`src/rtl/demux_stream.sv`:
```
// 1:4 stream demultiplexer: one valid/ready input routed by {s1,s0} into four
// independent per-channel FIFOs, each with its own valid/ready-style output.
module demux_stream #(
  parameter int WIDTH = 8,
  parameter int DEPTH = 4,
  localparam int AW = $clog2(DEPTH),
  localparam int CW = AW + 1
) (
  input  logic               clk,
  input  logic               rst_n,
  input  logic               s1,
  input  logic               s0,
  input  logic               in_valid,
  output logic               in_ready,
  input  logic [WIDTH-1:0]   in_data,
  output logic [3:0]         v,
  input  logic [3:0]         r,
  output logic [4*WIDTH-1:0] y,
  output logic [4*CW-1:0]    cnt
);

  logic [1:0]    sel;
  logic [CW-1:0] count_all [4];

  assign sel      = {s1, s0};
  // Readiness comes only from registered occupancy, so there is no r -> in_ready path.
  assign in_ready = (count_all[sel] != CW'(DEPTH));

  for (genvar k = 0; k < 4; k++) begin : g_ch
    logic [WIDTH-1:0] mem [DEPTH];
    logic [AW-1:0]    rd_ptr;
    logic [AW-1:0]    wr_ptr;
    logic [CW-1:0]    count;
    logic             push;
    logic             pop;

    assign push = in_valid && in_ready && (sel == 2'(k));
    assign pop  = r[k] && (count != '0);

    always_ff @(posedge clk or negedge rst_n) begin
      if (!rst_n) begin
        for (int i = 0; i < DEPTH; i++) mem[i] <= '0;
        rd_ptr <= '0;
        wr_ptr <= '0;
        count  <= '0;
      end else begin
        if (push) begin
          mem[wr_ptr] <= in_data;
          wr_ptr      <= wr_ptr + 1'b1;
        end
        if (pop) rd_ptr <= rd_ptr + 1'b1;
        if (push && !pop)      count <= count + 1'b1;
        else if (pop && !push) count <= count - 1'b1;
      end
    end

    assign count_all[k]          = count;
    assign v[k]                  = (count != '0);
    assign y[k*WIDTH +: WIDTH]   = v[k] ? mem[rd_ptr] : '0;
    assign cnt[k*CW +: CW]       = count;
  end

endmodule
```
`config.mk`:
```
export PLATFORM = ihp-sg13g2
export DESIGN_NAME = demux_stream
export DESIGN_NICKNAME = d
export VERILOG_FILES = /design/src/rtl/demux_stream.sv
export SDC_FILE = /design/constraint.sdc
export NUM_CORES = 1
export LEC_CHECK = 0
export BUFFER_PORTS_ARGS = -buffer_cell sg13g2_buf_2
export CAP_MARGIN = 10
export CORE_MARGIN = 35
export CORE_UTILIZATION = 50
export DETAILED_ROUTE_END_ITERATION = 10
export PLACE_DENSITY = 0.71
export SLEW_MARGIN = 5
export SYNTH_ARGS = -nofsm -noshare
export SYNTH_HDL_FRONTEND = slang
export SYNTH_SLANG_ARGS = --single-unit
```
`constraint.sdc`:
```
create_clock -name clk -period 1.5 [get_ports clk]
set_input_delay 0.3 -clock clk [delete_from_list [all_inputs] [get_ports clk]]
set_output_delay 0.3 -clock clk [all_outputs]
set_load 0.05 [all_outputs]
```
`ihp-sg13g2_excerpts/config.mk`:
```
# Excerpt of ihp-sg13g2/config.mk
# A value set with ?= is a default, which the design's own settings replace.
export DONT_USE_CELLS += \
sg13g2_lgcp_1 \
sg13g2_sighold \
sg13g2_slgcp_1 \
sg13g2_dfrbp_2
export MIN_ROUTING_LAYER    ?= Metal2
export MAX_ROUTING_LAYER    ?= Metal5
```
`ihp-sg13g2_excerpts/tech.lef`:
```
# Excerpt of ihp-sg13g2/lef/sg13g2_tech.lef
LAYER Metal1
  TYPE ROUTING ;
  DIRECTION HORIZONTAL ;
  PITCH 0.42 ;
  WIDTH 0.16 ;
END Metal1
LAYER Metal2
  TYPE ROUTING ;
  DIRECTION VERTICAL ;
  PITCH 0.48 ;
  WIDTH 0.20 ;
END Metal2
LAYER Metal3
  TYPE ROUTING ;
  DIRECTION HORIZONTAL ;
  PITCH 0.42 ;
  WIDTH 0.20 ;
END Metal3
LAYER Metal4
  TYPE ROUTING ;
  DIRECTION VERTICAL ;
  PITCH 0.48 ;
  WIDTH 0.20 ;
END Metal4
LAYER Metal5
  TYPE ROUTING ;
  DIRECTION HORIZONTAL ;
  PITCH 0.42 ;
  WIDTH 0.20 ;
END Metal5
# Excerpt of ihp-sg13g2/lef/sg13g2_stdcell.lef
SITE CoreSite
  CLASS CORE ;
  SIZE 0.48 BY 3.78 ;
END CoreSite
```
`ihp-sg13g2_excerpts/setRC.tcl`:
```
# Excerpt of ihp-sg13g2/setRC.tcl
# kohm/um and pF/um, for estimates until the routed wires are extracted.
set_layer_rc -layer Metal2 -resistance 2.53519E-03 -capacitance 1.69121E-04
set_layer_rc -layer Metal3 -resistance 1.54329E-03 -capacitance 1.82832E-04
set_layer_rc -layer Metal4 -resistance 6.31424E-04 -capacitance 1.66454E-04
set_layer_rc -layer Metal5 -resistance 6.84051E-04 -capacitance 8.57431E-05
set_wire_rc -signal -resistance 2.07259E-03 -capacitance 1.73072E-04
set_wire_rc -clock -resistance 2.48603E-03 -capacitance 1.44812E-04
```
`ihp-sg13g2_excerpts/cells.lib`:
```
/* An excerpt, not the whole library; the values are those that the flow read. Cells: for some kinds
   of gate, the type with the most total area after synthesis (run 1). It also covers part of the
   worst setup path after layout (run 1). Some of that path's arcs have their delay table, in full.
   Of an arc's conditions, only those that set its delay on the path are kept. Everything else is
   left out. */
/* ihp-sg13g2/lib/sg13g2_stdcell_typ_1p20V_25C.lib */
library (sg13g2_stdcell_typ_1p20V_25C) {
  delay_model : table_lookup;
  capacitive_load_unit (1,pf);
  leakage_power_unit : "1pW";
  time_unit : "1ns";
  voltage_unit : "1V";
  nom_temperature : 25;
  nom_voltage : 1.2;
  operating_conditions (sg13g2_stdcell_typ_1p20V_25C) {
    process : 1;
    temperature : 25;
    voltage : 1.2;
  }
  lu_table_template (TIMING_DELAY_7x7ds1) {
    variable_1 : input_net_transition;
    variable_2 : total_output_net_capacitance;
  }
  cell (sg13g2_buf_2) {
    area : 9.072;
    pin (X) {
      direction : "output";
      function : "A";
      timing () {
        related_pin : "A";
        timing_sense : positive_unate;
        timing_type : combinational;
        cell_fall (TIMING_DELAY_7x7ds1) {
          index_1 ("0.0186, 0.0966, 0.174, 0.3294, 0.6408, 1.263, 2.5074");
          index_2 ("0.001, 0.0468, 0.078, 0.1296, 0.216, 0.36, 0.6");
          values ( \
            "0.0610477, 0.122568, 0.157706, 0.215185, 0.311077, 0.470558, 0.736255", \
            "0.0973287, 0.160149, 0.195372, 0.252816, 0.348678, 0.508213, 0.773823", \
            "0.121182, 0.185907, 0.221283, 0.278717, 0.374545, 0.533945, 0.799671", \
            "0.154834, 0.224317, 0.259635, 0.317004, 0.4127, 0.572011, 0.837483", \
            "0.200369, 0.278554, 0.314848, 0.371552, 0.466412, 0.625818, 0.890958", \
            "0.25536, 0.348347, 0.386094, 0.442896, 0.537948, 0.696205, 0.961124", \
            "0.323575, 0.436744, 0.478766, 0.539276, 0.635419, 0.794093, 1.05872" \
          );
        }
      }
    }
    pin (A) {
      direction : "input";
      capacitance : 0.00261926;
      rise_capacitance : 0.002663;
      fall_capacitance : 0.00257552;
    }
  }
  cell (sg13g2_dfrbpq_1) {
    area : 48.9888;
    cell_leakage_power : 510.516;
    pin (Q) {
      direction : "output";
      function : "IQ";
    }
    pin (CLK) {
      direction : "input";
      capacitance : 0.00276968;
      rise_capacitance : 0.00296935;
      fall_capacitance : 0.00253673;
    }
    pin (D) {
      direction : "input";
      capacitance : 0.00141962;
      rise_capacitance : 0.00140953;
      fall_capacitance : 0.00142972;
    }
    pin (RESET_B) {
      direction : "input";
      capacitance : 0.00508666;
      rise_capacitance : 0.00509659;
      fall_capacitance : 0.00507838;
    }
    ff (IQ,IQN) {
      clear : "RESET_B'";
      clocked_on : "CLK";
      next_state : "D";
    }
  }
  cell (sg13g2_mux2_1) {
    area : 18.144;
    cell_leakage_power : 246.339;
    pin (X) {
      direction : "output";
      function : "(!S*A0)+(S*A1)";
    }
    pin (A0) {
      direction : "input";
      capacitance : 0.00278055;
      rise_capacitance : 0.00282301;
      fall_capacitance : 0.00273808;
    }
    pin (A1) {
      direction : "input";
      capacitance : 0.00288461;
      rise_capacitance : 0.0029269;
      fall_capacitance : 0.00284232;
    }
    pin (S) {
      direction : "input";
      capacitance : 0.00505031;
      rise_capacitance : 0.00509659;
      fall_capacitance : 0.00500403;
    }
  }
  cell (sg13g2_mux4_1) {
    area : 38.1024;
    pin (X) {
      direction : "output";
      function : "(A0*(!S0*!S1))+(A1*(S0*!S1))+(A2*(!S0*S1))+(A3*(S0*S1))";
      timing () {
        related_pin : "S0";
        timing_sense : negative_unate;
        timing_type : combinational;
        when : "(A2 * !A3 * S1)";
        cell_fall (TIMING_DELAY_7x7ds1) {
          index_1 ("0.0186, 0.0966, 0.174, 0.3294, 0.6408, 1.263, 2.5074");
          index_2 ("0.001, 0.0234, 0.039, 0.0648, 0.108, 0.18, 0.3");
          values ( \
            "0.194835, 0.275779, 0.316005, 0.376246, 0.473544, 0.633285, 0.898353", \
            "0.234428, 0.315231, 0.355565, 0.416041, 0.513167, 0.672991, 0.938279", \
            "0.259685, 0.3404, 0.380296, 0.440952, 0.538142, 0.697789, 0.963171", \
            "0.296848, 0.377372, 0.417106, 0.477745, 0.574825, 0.734406, 0.999884", \
            "0.352369, 0.433161, 0.472763, 0.533236, 0.630368, 0.789764, 1.05485", \
            "0.432988, 0.514317, 0.554269, 0.61458, 0.711835, 0.871289, 1.13639", \
            "0.545097, 0.628162, 0.66899, 0.729649, 0.827378, 0.987331, 1.25271" \
          );
        }
      }
    }
    pin (A0) {
      direction : "input";
      capacitance : 0.0027824;
      rise_capacitance : 0.00282588;
      fall_capacitance : 0.00273892;
    }
    pin (A1) {
      direction : "input";
      capacitance : 0.00275974;
      rise_capacitance : 0.00280055;
      fall_capacitance : 0.00271894;
    }
    pin (A2) {
      direction : "input";
      capacitance : 0.00278105;
      rise_capacitance : 0.0028228;
      fall_capacitance : 0.0027393;
    }
    pin (A3) {
      direction : "input";
      capacitance : 0.00284281;
      rise_capacitance : 0.00288339;
      fall_capacitance : 0.00280222;
    }
    pin (S0) {
      direction : "input";
      capacitance : 0.00824878;
      rise_capacitance : 0.00983066;
      fall_capacitance : 0.0066669;
    }
    pin (S1) {
      direction : "input";
      capacitance : 0.00501805;
      rise_capacitance : 0.0050733;
      fall_capacitance : 0.0049628;
    }
  }
  cell (sg13g2_nor2b_1) {
    area : 9.072;
    cell_leakage_power : 130.258;
    pin (Y) {
      direction : "output";
      function : "!(A+!B_N)";
    }
    pin (A) {
      direction : "input";
      capacitance : 0.00292348;
      rise_capacitance : 0.00299738;
      fall_capacitance : 0.00284958;
    }
    pin (B_N) {
      direction : "input";
      capacitance : 0.00226593;
      rise_capacitance : 0.00229613;
      fall_capacitance : 0.00223574;
    }
  }
  cell (sg13g2_xnor2_1) {
    area : 14.5152;
    cell_leakage_power : 194.767;
    pin (Y) {
      direction : "output";
      function : "!(A^B)";
    }
    pin (A) {
      direction : "input";
      capacitance : 0.00562179;
      rise_capacitance : 0.00565498;
      fall_capacitance : 0.0055886;
    }
    pin (B) {
      direction : "input";
      capacitance : 0.00508831;
      rise_capacitance : 0.00510961;
      fall_capacitance : 0.00506701;
    }
  }
}
```
# Cells and area after synthesis (run 1), for the excerpt's cell types
[synth_cells_by_type]
columns = ["cell", "count", "area_um2"]
rows = [
  ["dfrbpq_1", 156, 7642.3],
  ["mux2_1", 135, 2449.4],
  ["mux4_1", 34, 1295.5],
  ["nor2b_1", 42, 381.0],
  ["xnor2_1", 17, 246.8],
  ["buf_2", 10, 90.7],
  ["other types (28)", 158, 1629.3],
  ["all cells", 552, 13735.0],
]

# Worst setup path after layout (run 1), arc by arc
# Loads are pin plus wire capacitance. Wire resistance can move a delay away from a plain table lookup.
[layout_launch]
path_type = "register to output"
launch_clk_at_ns = 0.3685
[layout_path_arcs]
columns = ["cell", "arc", "edges", "wire_delay_in_ns", "input_transition_ns", "output_load_pF", "cell_delay_ns"]
rows = [
  ["dfrbpq_2", "CLK->Q", "rise->rise", 0.0000, 0.0253, 0.0245, 0.2073],
  ["buf_8", "A->X", "rise->rise", 0.0004, 0.0613, 0.1072, 0.1160],
  ["mux4_1", "S0->X", "rise->fall", 0.0032, 0.0664, 0.0047, 0.2323],
  ["nor2b_1", "B_N->Y", "fall->fall", 0.0000, 0.0426, 0.0034, 0.0749],
  ["buf_2", "A->X", "fall->fall", 0.0000, 0.0250, 0.0552, 0.1342],
]
[layout_path_end]
arrival_time_ns = 1.1384
required_ns = 1.2000
slack_ns = 0.0616

==> metrics.txt, run 1 <==
GR Util All Layers=5.920%; port bufs=65; htree depth=5; Switching Share=25.65%; Layout Nets=717; Worst Path Buf+Inv=2; CP delay by family, top=buffers and inverters; post-synthesis sequential area ratio=55.64%; WL Metal2=13.36 mm; Int Pwr=15.52 mW; f_max=695.2 MHz; WL/cell=35.55 µm; worst vdd ir=0.01489 V; Slew Limit Fails=0; global route overflow=0; Final Skew=0.008383 ns; Final Wtd Congestion=0.5120; Netlist cell types=34; final hold viol count=0; largest net degree at the start of global routing=17; FF+latch count, synth=156; CP required=1.20 ns; vias in the first global route=5248; synthesized area=13740 µm²; crit path kind=reg2out; Worst-Skew Late Latency=0.37 ns; overall power=20.87 mW; syn nets=569; commonest non-fill, non-tap cell in the layout=dfrbpq_1; CP Capture Type=primary output; Synth area leader=dfrbpq_1; RR Startpoint=g_ch[1].count[1]$_DFFE_PN0P_; Post-Route Utilization=61.50%; register share of total power=44.3%; max-fanout violation count=1; global-route wire length before repair=37.74 mm; worst slew pin tran=0.2757 ns; CP max FO=8; detailed-route DRC error count=0; run status=complete, but fails checks; CP peak stage delay=0.23 ns; placed inst area=14340 µm²; CTS root buf=buf_8; Initial DRC Count=136; clock share of power=21.9%; # hold bufs at CTS=0; Logic pwr share=33.8%; CP cell instances=buf_8 > mux4_1 > nor2b_1 > buf_2; Setup violations, final=0; Worst path slowest cell=mux4_1; initial core utilization=51.03%; Switch Pwr=5.353 mW; most frequent cells in the layout=dfrbpq_1, mux2_1, buf_1, buf_8, buf_2; Synth-to-Final Area Change=20.53%; clk sinks=156; # Taps=0; violated checks=fanout limit; Final Cycle Share=95.89%; First-pass DRT Iterations=4; fraction of layout cells with a size suffix above 1=27.64%; Max-slew headroom=89.00%; I/O Pins=66; total CTS buffers=49; DIE HEIGHT=235.7 µm; crit path from=g_ch[1].rd_ptr[0]$_DFFE_PN0P_; maximum buffer depth of the clock tree=3; Worst-path clk slew=0.03 ns; ANT cells=0; Post-Route WL=24.95 mm; yosys warns=1; dpl hpwl=18.12 mm; ys flop type=dfrbpq_1; max-cap violation count=0; Die ar.=55570 µm²; pwr dens=1261 nW/µm²; Post-Syn Instances=552; Pleak=802.0 nW; top-area cell type share of the netlist area=55.64%; synth top area cells=dfrbpq_1, mux2_1, mux4_1; CTS tree=built; vias per cell=6.674; antenna violations before repair=0; worst min-delay path startpoint=r[1]; Die Wd=235.7 µm; routed vias=4685; Hold WS=0.1534 ns; Final min period=1.438 ns; Final Instance Area=16550 µm²; startpoint types=flip-flop; Core ar.=26920 µm²; Final ANT Viol Nets=0; Worst EP arrival=1.14 ns; routed wl Metal3=11.39 mm; Hold Path Class=in2reg; synthesized area per cell=24.88 µm²; Metal4 WL=205 µm; row count=43
registers in the layout, indices dropped and copies added (netlist names):
| register | count |
|---|---|
| g_ch.count | 12 |
| g_ch.wr_ptr | 8 |
| g_ch.mem | 128 |
| g_ch.rd_ptr | 8 |
final cells by class:
type / count / area, µm²
multi-input combinational: 325 / 5470
inverter: 14 / 78.02
sequential: 156 / 7660
timing repair buffer: 154 / 1820
clock buffer: 49 / 1504
fill: 1230 / 10360
clock inverter: 4 / 21.77
kinds of logic (layout without fill, tap and decap cells):
family	count (synthesis)	in the layout	synth area share [%]
compound gates	25	25	1.928
xor+xnor	20	20	2.114
flops	156	156	55.64
buf+inv	71	221	5.192
mux	172	172	27.70
simple gates	108	108	7.424
power groups by stage:
stage	combinational [mW]	clock (mW)	sequential, mW
after detailed placement	5.91	0	9.23
after CTS	6.42	4.60	9.23
after global placement	5.83	0	9.15
final	7.06	4.57	9.25
after global routing	7.47	4.79	9.39
after floorplan	4.57	0	8.99
Yosys cell counts, types with 2 or more instances:
master	number
a21oi_2	3
nand2b_1	2
buf_1	30
buf_2	10
nand2_2	3
buf_8	2
xnor2_1	17
o21ai_1	5
dfrbpq_1	156
inv_1	13
nand2_1	9
mux2_1	135
nor2b_1	42
a221oi_1	3
buf_16	2
mux2_2	3
buf_4	13
nand3_1	15
nor2_1	12
mux4_1	34
or2_1	4
xor2_1	3
nor3_1	4
nor3_2	5
nand3b_1	7
a21oi_1	12
final timing paths:
path / cells after the start / slack [ns] / to
min in group asynchronous: 2 / 0.30 / g_ch[0].wr_ptr[0]$_DFFE_PN0P_
max: 4 / 0.06 / y[11]
max reg2reg: 6 / 0.25 / g_ch[1].mem[17]$_DFFE_PN0P_
min: 3 / 0.15 / g_ch[1].rd_ptr[0]$_DFFE_PN0P_
max in group asynchronous: 3 / 0.82 / g_ch[0].mem[29]$_DFFE_PN0P_
min reg2reg: 1 / 0.28 / g_ch[2].rd_ptr[1]$_DFFE_PN0P_
layer usage:
metal,vias up,part of all wire [%],GRT usage [%]
Metal5,-,0,0
Metal4,0,0.82,0
Metal3,39,46,9.947
Metal1,2403,-,-
Metal2,2243,54,14.15
metrics by stage:
step / setup slack [ns] / setup TNS (ns) / cells
5_1_grt: -0.01510 / -0.02638 / 702
4_1_cts: 0.001798 / 0 / 693
3_3_place_gp: 0.1136 / 0 / 639
6_report: 0.06162 / 0 / 702
2_1_floorplan: 0.1458 / 0 / 552
3_5_place_dp: 0.06015 / 0 / 639
what timing repair did:
action	CTS	global route
endpoints found under the setup margin	34	31
gates resized for setup	44	57
setup buffers	1	9
pin swaps	1	5
worst register-to-register path: stages (launching register included):
cell and delay (ns):
dfrbpq_1 0.26, nor2_2 0.10, buf_1 0.09, a21oi_2 0.13
nand2_2 0.10, or2_1 0.27, mux2_1 0.19
(Power assumes the default switching activity.)
==> inputs of run 2 (changes only) <==
--- a/config.mk
+++ b/config.mk
@@ -7,6 +7,7 @@
 export LEC_CHECK = 0
 export BUFFER_PORTS_ARGS = -buffer_cell sg13g2_buf_2
 export CAP_MARGIN = 10
+export CORE_ASPECT_RATIO = 0.7
 export CORE_MARGIN = 35
 export CORE_UTILIZATION = 50
 export DETAILED_ROUTE_END_ITERATION = 10
==> metrics.txt, run 2 (synthesized netlist as in run 1, its figures left out) <==
ANT cells=0 (unchanged); row count=35 (was 43); initial core utilization=52.50% (was 51.03%); Final Skew=0.01049 ns (was 0.008383 ns); First-pass DRT Iterations=4 (unchanged); vias per cell=6.644 (was 6.674); Worst-path clk slew=0.03 ns (about the same); port bufs=65 (unchanged); I/O Pins=66 (unchanged); Final Instance Area=16430 µm² (was 16550 µm²); CTS tree=built (unchanged); detailed-route DRC error count=0 (unchanged); Max-slew headroom=89.12% (was 89.00%); Post-Route Utilization=62.79% (was 61.50%); PnR worst setup slack=0.02011 ns (was 0.06162 ns); pre-CTS WS=0.02815 ns (was 0.06015 ns); pwr dens=1255 nW/µm² (was 1261 nW/µm²); Hold Path Class=in2reg (unchanged); Final Cycle Share=98.66% (was 95.89%); CTS root buf=buf_8 (unchanged); maximum buffer depth of the clock tree=3 (unchanged); final hold viol count=0 (unchanged); largest net degree at the start of global routing=17 (unchanged); Cells after DPL=643 (was 639); WL/cell=36.26 µm (was 35.55 µm); Core ar.=26160 µm² (was 26920 µm²); global route overflow=0 (unchanged); Slew Limit Fails=0 (unchanged); dpl hpwl=18.80 mm (was 18.12 mm); max-fanout violation count=1 (unchanged); Final min period=1.480 ns (was 1.438 ns); # Taps=0 (unchanged); Non-Filler Instances=705 (was 702); Initial DRC Count=215 (was 136); fraction of layout cells with a size suffix above 1=27.23% (was 27.64%); Fill cells=1154 (was 1230); Final Wtd Congestion=0.5170 (was 0.5120); routed vias=4684 (was 4685); CP max FO=6 (was 8); placed inst area=14380 µm² (was 14340 µm²); worst slew pin tran=0.2729 ns (was 0.2757 ns); most frequent cells in the layout=dfrbpq_1, mux2_1, buf_2, buf_8, buf_1 (was dfrbpq_1, mux2_1, buf_1, buf_8, buf_2); CP Capture Type=primary output (unchanged); run status=complete, but fails checks (unchanged); max-cap violation count=0 (unchanged); Reg with most FFs=g_ch.mem (unchanged); DIE HEIGHT=208.7 µm (was 235.7 µm); violated checks=fanout limit (unchanged); crit path kind=reg2out (unchanged); global-route wire length before repair=39.23 mm (was 37.74 mm); Die ar.=55940 µm² (was 55570 µm²); commonest non-fill, non-tap cell in the layout=dfrbpq_1 (unchanged); leading registers by flop count=g_ch.mem (128), g_ch.count (12) (unchanged); htree depth=5 (unchanged); f_max=675.7 MHz (was 695.2 MHz); worst vdd ir=0.01545 V (was 0.01489 V); total CTS buffers=49 (unchanged); Worst EP arrival=1.18 ns (was 1.14 ns); register area=7657 µm² (was 7660 µm²); vias in the first global route=5331 (was 5248); # hold bufs at CTS=0 (unchanged); Setup violations, final=0 (unchanged); antenna violations before repair=0 (unchanged); Layout Nets=720 (was 717); max FFs per register=128 (unchanged); Post-Route WL=25.56 mm (was 24.95 mm); startpoint types=flip-flop (unchanged); Synth-to-Final Area Change=19.60% (was 20.53%); area of the multi-input gates=5449 µm² (was 5470 µm²); clk sinks=156 (unchanged); Final ANT Viol Nets=0 (unchanged); RSZ-0062 raised after global routing=yes; Pleak=763.7 nW (was 802.0 nW); overall power=20.61 mW (was 20.87 mW); CP required=1.20 ns (about the same); GR Util All Layers=6.056% (was 5.920%); Die Wd=268.1 µm (was 235.7 µm); Worst-Skew Late Latency=0.37 ns (about the same)
## run 2: path summary, 6_finish.rpt
path                                                from                             to  slack (ns)  cells past startpoint
setup / recovery           g_ch[3].rd_ptr[0]$_DFFE_PN0P_                          y[28]        0.02                      4
hold / removal                                in_data[2]    g_ch[0].mem[26]$_DFFE_PN0P_        0.15                      2
setup reg to reg            g_ch[0].count[1]$_DFFE_PN0P_   g_ch[0].count[1]$_DFFE_PN0P_        0.18                      7
hold reg to reg            g_ch[2].rd_ptr[1]$_DFFE_PN0P_  g_ch[2].rd_ptr[1]$_DFFE_PN0P_        0.28                      1
max in group asynchronous                          rst_n   g_ch[2].count[0]$_DFFE_PN0P_        0.85                      3
min in group asynchronous                          rst_n     g_ch[0].mem[6]$_DFFE_PN0P_        0.18                      1
## run 2: routing by layer
metal / wire length [µm] / global-route usage (%)
Metal2: 12780 / 13.57
Metal3: 12600 / 10.90
Metal4: 189 / 0
Metal5: 0 / 0
## run 2: what timing repair did
action	in CTS	in global routing
setup endpoints to repair	34	33
resized for setup	48	35
pin swaps	3	3
setup buffers	7	2
## run 2: report_power, final
group | internal [mW] | switching, mW | total (mW)
registers | 8.36 | 0.876 | 9.23
logic | 3.76 | 3.06 | 6.82
clock network | 3.17 | 1.39 | 4.56
total | 15.3 | 5.33 | 20.6
## run 2: area by class of cell
type	count	area share, %
sequential	156	46.61
multi-input combinational	325	33.17
timing repair buffer	157	10.46
clock buffer	49	9.156
inverter	14	0.4749
clock inverter	4	0.1325
## run 2: stage by stage
stage | hold WS [ns] | setup TNS [ns]
2_1_floorplan | 0.2805 | 0
3_3_place_gp | 0.2732 | 0
3_5_place_dp | 0.2748 | 0
4_1_cts | 0.1277 | -0.004847
5_1_grt | 0.1248 | -0.3988
6_report | 0.1466 | 0
## run 2: critical path, stage by stage (launching register included)
cell and delay [ns]:
dfrbpq_2 0.24, buf_2 0.13, mux4_1 0.24, nor2b_2 0.11
buf_8 0.09
==> inputs of run 3 (changes only) <==
--- a/config.mk
+++ b/config.mk
@@ -7,11 +7,13 @@
 export LEC_CHECK = 0
 export BUFFER_PORTS_ARGS = -buffer_cell sg13g2_buf_2
 export CAP_MARGIN = 10
+export CELL_PAD_IN_SITES_DETAIL_PLACEMENT = 0
+export CELL_PAD_IN_SITES_GLOBAL_PLACEMENT = 2
 export CORE_ASPECT_RATIO = 0.7
 export CORE_MARGIN = 35
-export CORE_UTILIZATION = 50
+export CORE_UTILIZATION = 45
 export DETAILED_ROUTE_END_ITERATION = 10
-export PLACE_DENSITY = 0.71
+export PLACE_DENSITY_LB_ADDON = 0.1
 export SLEW_MARGIN = 5
 export SYNTH_ARGS = -nofsm -noshare
 export SYNTH_HDL_FRONTEND = slang
==> metrics.txt, run 3 (synthesized netlist as in run 1, its figures left out) <==
CP peak stage delay=0.27 ns (was 0.24 ns); worst slew pin tran=0.2778 ns (was 0.2729 ns); fraction of layout cells with a size suffix above 1=28.13% (was 27.23%); worst vdd ir=0.02500 V (was 0.01545 V); maximum buffer depth of the clock tree=3 (unchanged); Int Pwr=15.48 mW (was 15.28 mW); crit path from=g_ch[2].count[1]$_DFFE_PN0P_ (was g_ch[3].rd_ptr[0]$_DFFE_PN0P_); CP cell instances=nor2_2 > mux4_1 > nand2_1 > buf_2 (was buf_2 > mux4_1 > nor2b_2 > buf_8); CTS tree=built (unchanged); run status=complete, but fails checks (unchanged); Final Skew=0.005149 ns (was 0.01049 ns); f_max=693.6 MHz (was 675.7 MHz); Setup violations, final=0 (unchanged); initial core utilization=47.14% (was 52.50%); overall power=20.80 mW (was 20.61 mW); pwr dens=1244 nW/µm² (was 1255 nW/µm²); total CTS buffers=49 (unchanged); Core ar.=29140 µm² (was 26160 µm²); vias per cell=6.458 (was 6.644); Worst path slowest cell=dfrbpq_1 (was dfrbpq_2); Layout Nets=733 (was 720); global route overflow=0 (unchanged); startpoint types=flip-flop (unchanged); Pleak=930.5 nW (was 763.7 nW); clock share of power=22.1% (about the same); CTS root buf=buf_8 (unchanged); RR Startpoint=g_ch[2].count[1]$_DFFE_PN0P_ (was g_ch[0].count[1]$_DFFE_PN0P_); CP required=1.20 ns (about the same); max-cap violation count=0 (unchanged); max-fanout violation count=1 (unchanged); Worst-Skew Late Latency=0.36 ns (was 0.37 ns); Initial DRC Count=165 (was 215); htree depth=5 (unchanged); Hold Path Class=in2reg (unchanged); Logic pwr share=33.6% (was 33.1%); Switch Pwr=5.316 mW (was 5.329 mW); most frequent cells in the layout=dfrbpq_1, mux2_1, buf_1, buf_8, buf_2 (was dfrbpq_1, mux2_1, buf_2, buf_8, buf_1); routed vias=4637 (was 4684); Max-slew headroom=88.92% (was 89.12%); cells on worst reg2reg path=6 (was 7); port bufs=65 (unchanged); # Taps=0 (unchanged); Switching Share=25.56% (was 25.86%); final hold viol count=0 (unchanged); RSZ-0062 raised after global routing=yes (unchanged); crit path kind=reg2out (unchanged); commonest non-fill, non-tap cell in the layout=dfrbpq_1 (unchanged); Synth-to-Final Area Change=21.73% (was 19.60%); Final Cycle Share=96.11% (was 98.66%); leading registers by flop count=g_ch.mem (128), g_ch.count (12) (unchanged); WL/cell=35.63 µm (was 36.26 µm); ANT cells=0 (unchanged); Post-Route WL=25.58 mm (was 25.56 mm); global-route wire length before repair=38.99 mm (was 39.23 mm); detailed-route DRC error count=0 (unchanged); max FFs per register=128 (unchanged); TNS Setup=0 ns (unchanged); Reg2Reg Setup Slack=0.23 ns (was 0.18 ns); largest net degree at the start of global routing=17 (unchanged); Slew Limit Fails=0 (unchanged); GR Util All Layers=5.574% (was 6.056%); CP max FO=8 (was 6); Worst EP arrival=1.14 ns (was 1.18 ns); violated checks=fanout limit (unchanged); RR Endpoint=g_ch[2].mem[18]$_DFFE_PN0P_ (was g_ch[0].count[1]$_DFFE_PN0P_); antenna violations before repair=0 (unchanged); Worst-path clk slew=0.03 ns (about the same); row count=37 (was 35); Final min period=1.442 ns (was 1.480 ns); vias in the first global route=5259 (was 5331); Final ANT Viol Nets=0 (unchanged); # hold bufs at CTS=0 (unchanged); clk sinks=156 (unchanged); CP Capture Type=primary output (unchanged); Die Wd=278.8 µm (was 268.1 µm); register share of total power=44.2% (was 44.8%); Final Wtd Congestion=0.4942 (was 0.5170); I/O Pins=66 (unchanged); DIE HEIGHT=216.2 µm (was 208.7 µm); Die ar.=60270 µm² (was 55940 µm²); dpl hpwl=18.62 mm (was 18.80 mm); First-pass DRT Iterations=4 (unchanged); worst setup path endpoint=in_ready (was y[28]); Fill cells=1428 (was 1154); Reg with most FFs=g_ch.mem (unchanged)
-- run 3: final cells by class --
type / instances / area, µm² / share of cell area, %
sequential: 156 / 7662 / 45.83
multi-input combinational: 325 / 5456 / 32.63
timing repair buffer: 170 / 1998 / 11.95
clock buffer: 49 / 1504 / 8.996
inverter: 14 / 78.02 / 0.4666
clock inverter: 4 / 21.77 / 0.1302
-- run 3: critical path, delay by kind of cell, from the launching register on --
kind | cells | cell delay [ns]
multiplexers | 1 | 0.21
AND/OR/NAND/NOR | 2 | 0.14
flip-flops | 1 | 0.27
buffers and inverters | 1 | 0.15
-- run 3: layer usage --
metal,up-vias,wire length [µm],global-route usage [%]
Metal1,2435,-,-
Metal2,2182,13620,12.85
Metal3,20,11830,9.705
Metal4,0,127,0
Metal5,-,0,0
-- run 3: worst min path at each step --
stage	startpoint	to	depth (start not counted)
final	in_data[7]	g_ch[3].mem[23]$_DFFE_PN0P_	2
after global routing	in_data[7]	g_ch[3].mem[23]$_DFFE_PN0P_	2
after CTS	in_data[7]	g_ch[3].mem[23]$_DFFE_PN0P_	2
after detailed placement	g_ch[2].rd_ptr[1]$_DFFE_PN0P_	g_ch[2].rd_ptr[1]$_DFFE_PN0P_	1
after global placement	g_ch[2].rd_ptr[1]$_DFFE_PN0P_	g_ch[2].rd_ptr[1]$_DFFE_PN0P_	1
after floorplan	g_ch[0].wr_ptr[1]$_DFFE_PN0P_	g_ch[0].wr_ptr[1]$_DFFE_PN0P_	1
-- run 3: timing repair --
action,4_1_cts,5_1_grt
pin swaps,2,5
setup endpoints to repair,35,33
setup buffers,2,15
hold endpoints to repair,0,0
cloned,0,0
gates resized for setup,67,31
-- run 3: power groups by stage --
stage / clock network [mW] / logic (mW) / registers [mW]
2_1_floorplan: 0 / 4.57 / 8.99
3_3_place_gp: 0 / 5.92 / 9.19
3_5_place_dp: 0 / 5.96 / 9.24
4_1_cts: 4.62 / 6.67 / 9.23
5_1_grt: 4.81 / 7.47 / 9.36
6_report: 4.60 / 7.00 / 9.20
-- run 3: through the flow --
stage | utilization, % | setup WS, ns | std cells | hold WS [ns] | cell area [µm²]
final | 57.39 | 0.05830 | 718 | 0.1660 | 16720
after global routing | 57.39 | -0.02855 | 718 | 0.1551 | 16720
after floorplan | - | 0.1458 | 552 | 0.2805 | 13740
after global placement | 49.71 | 0.07371 | 648 | 0.2760 | 14480
after CTS | 56.30 | -0.01117 | 703 | 0.1441 | 16400
after detailed placement | 49.71 | 0.07839 | 648 | 0.2812 | 14480
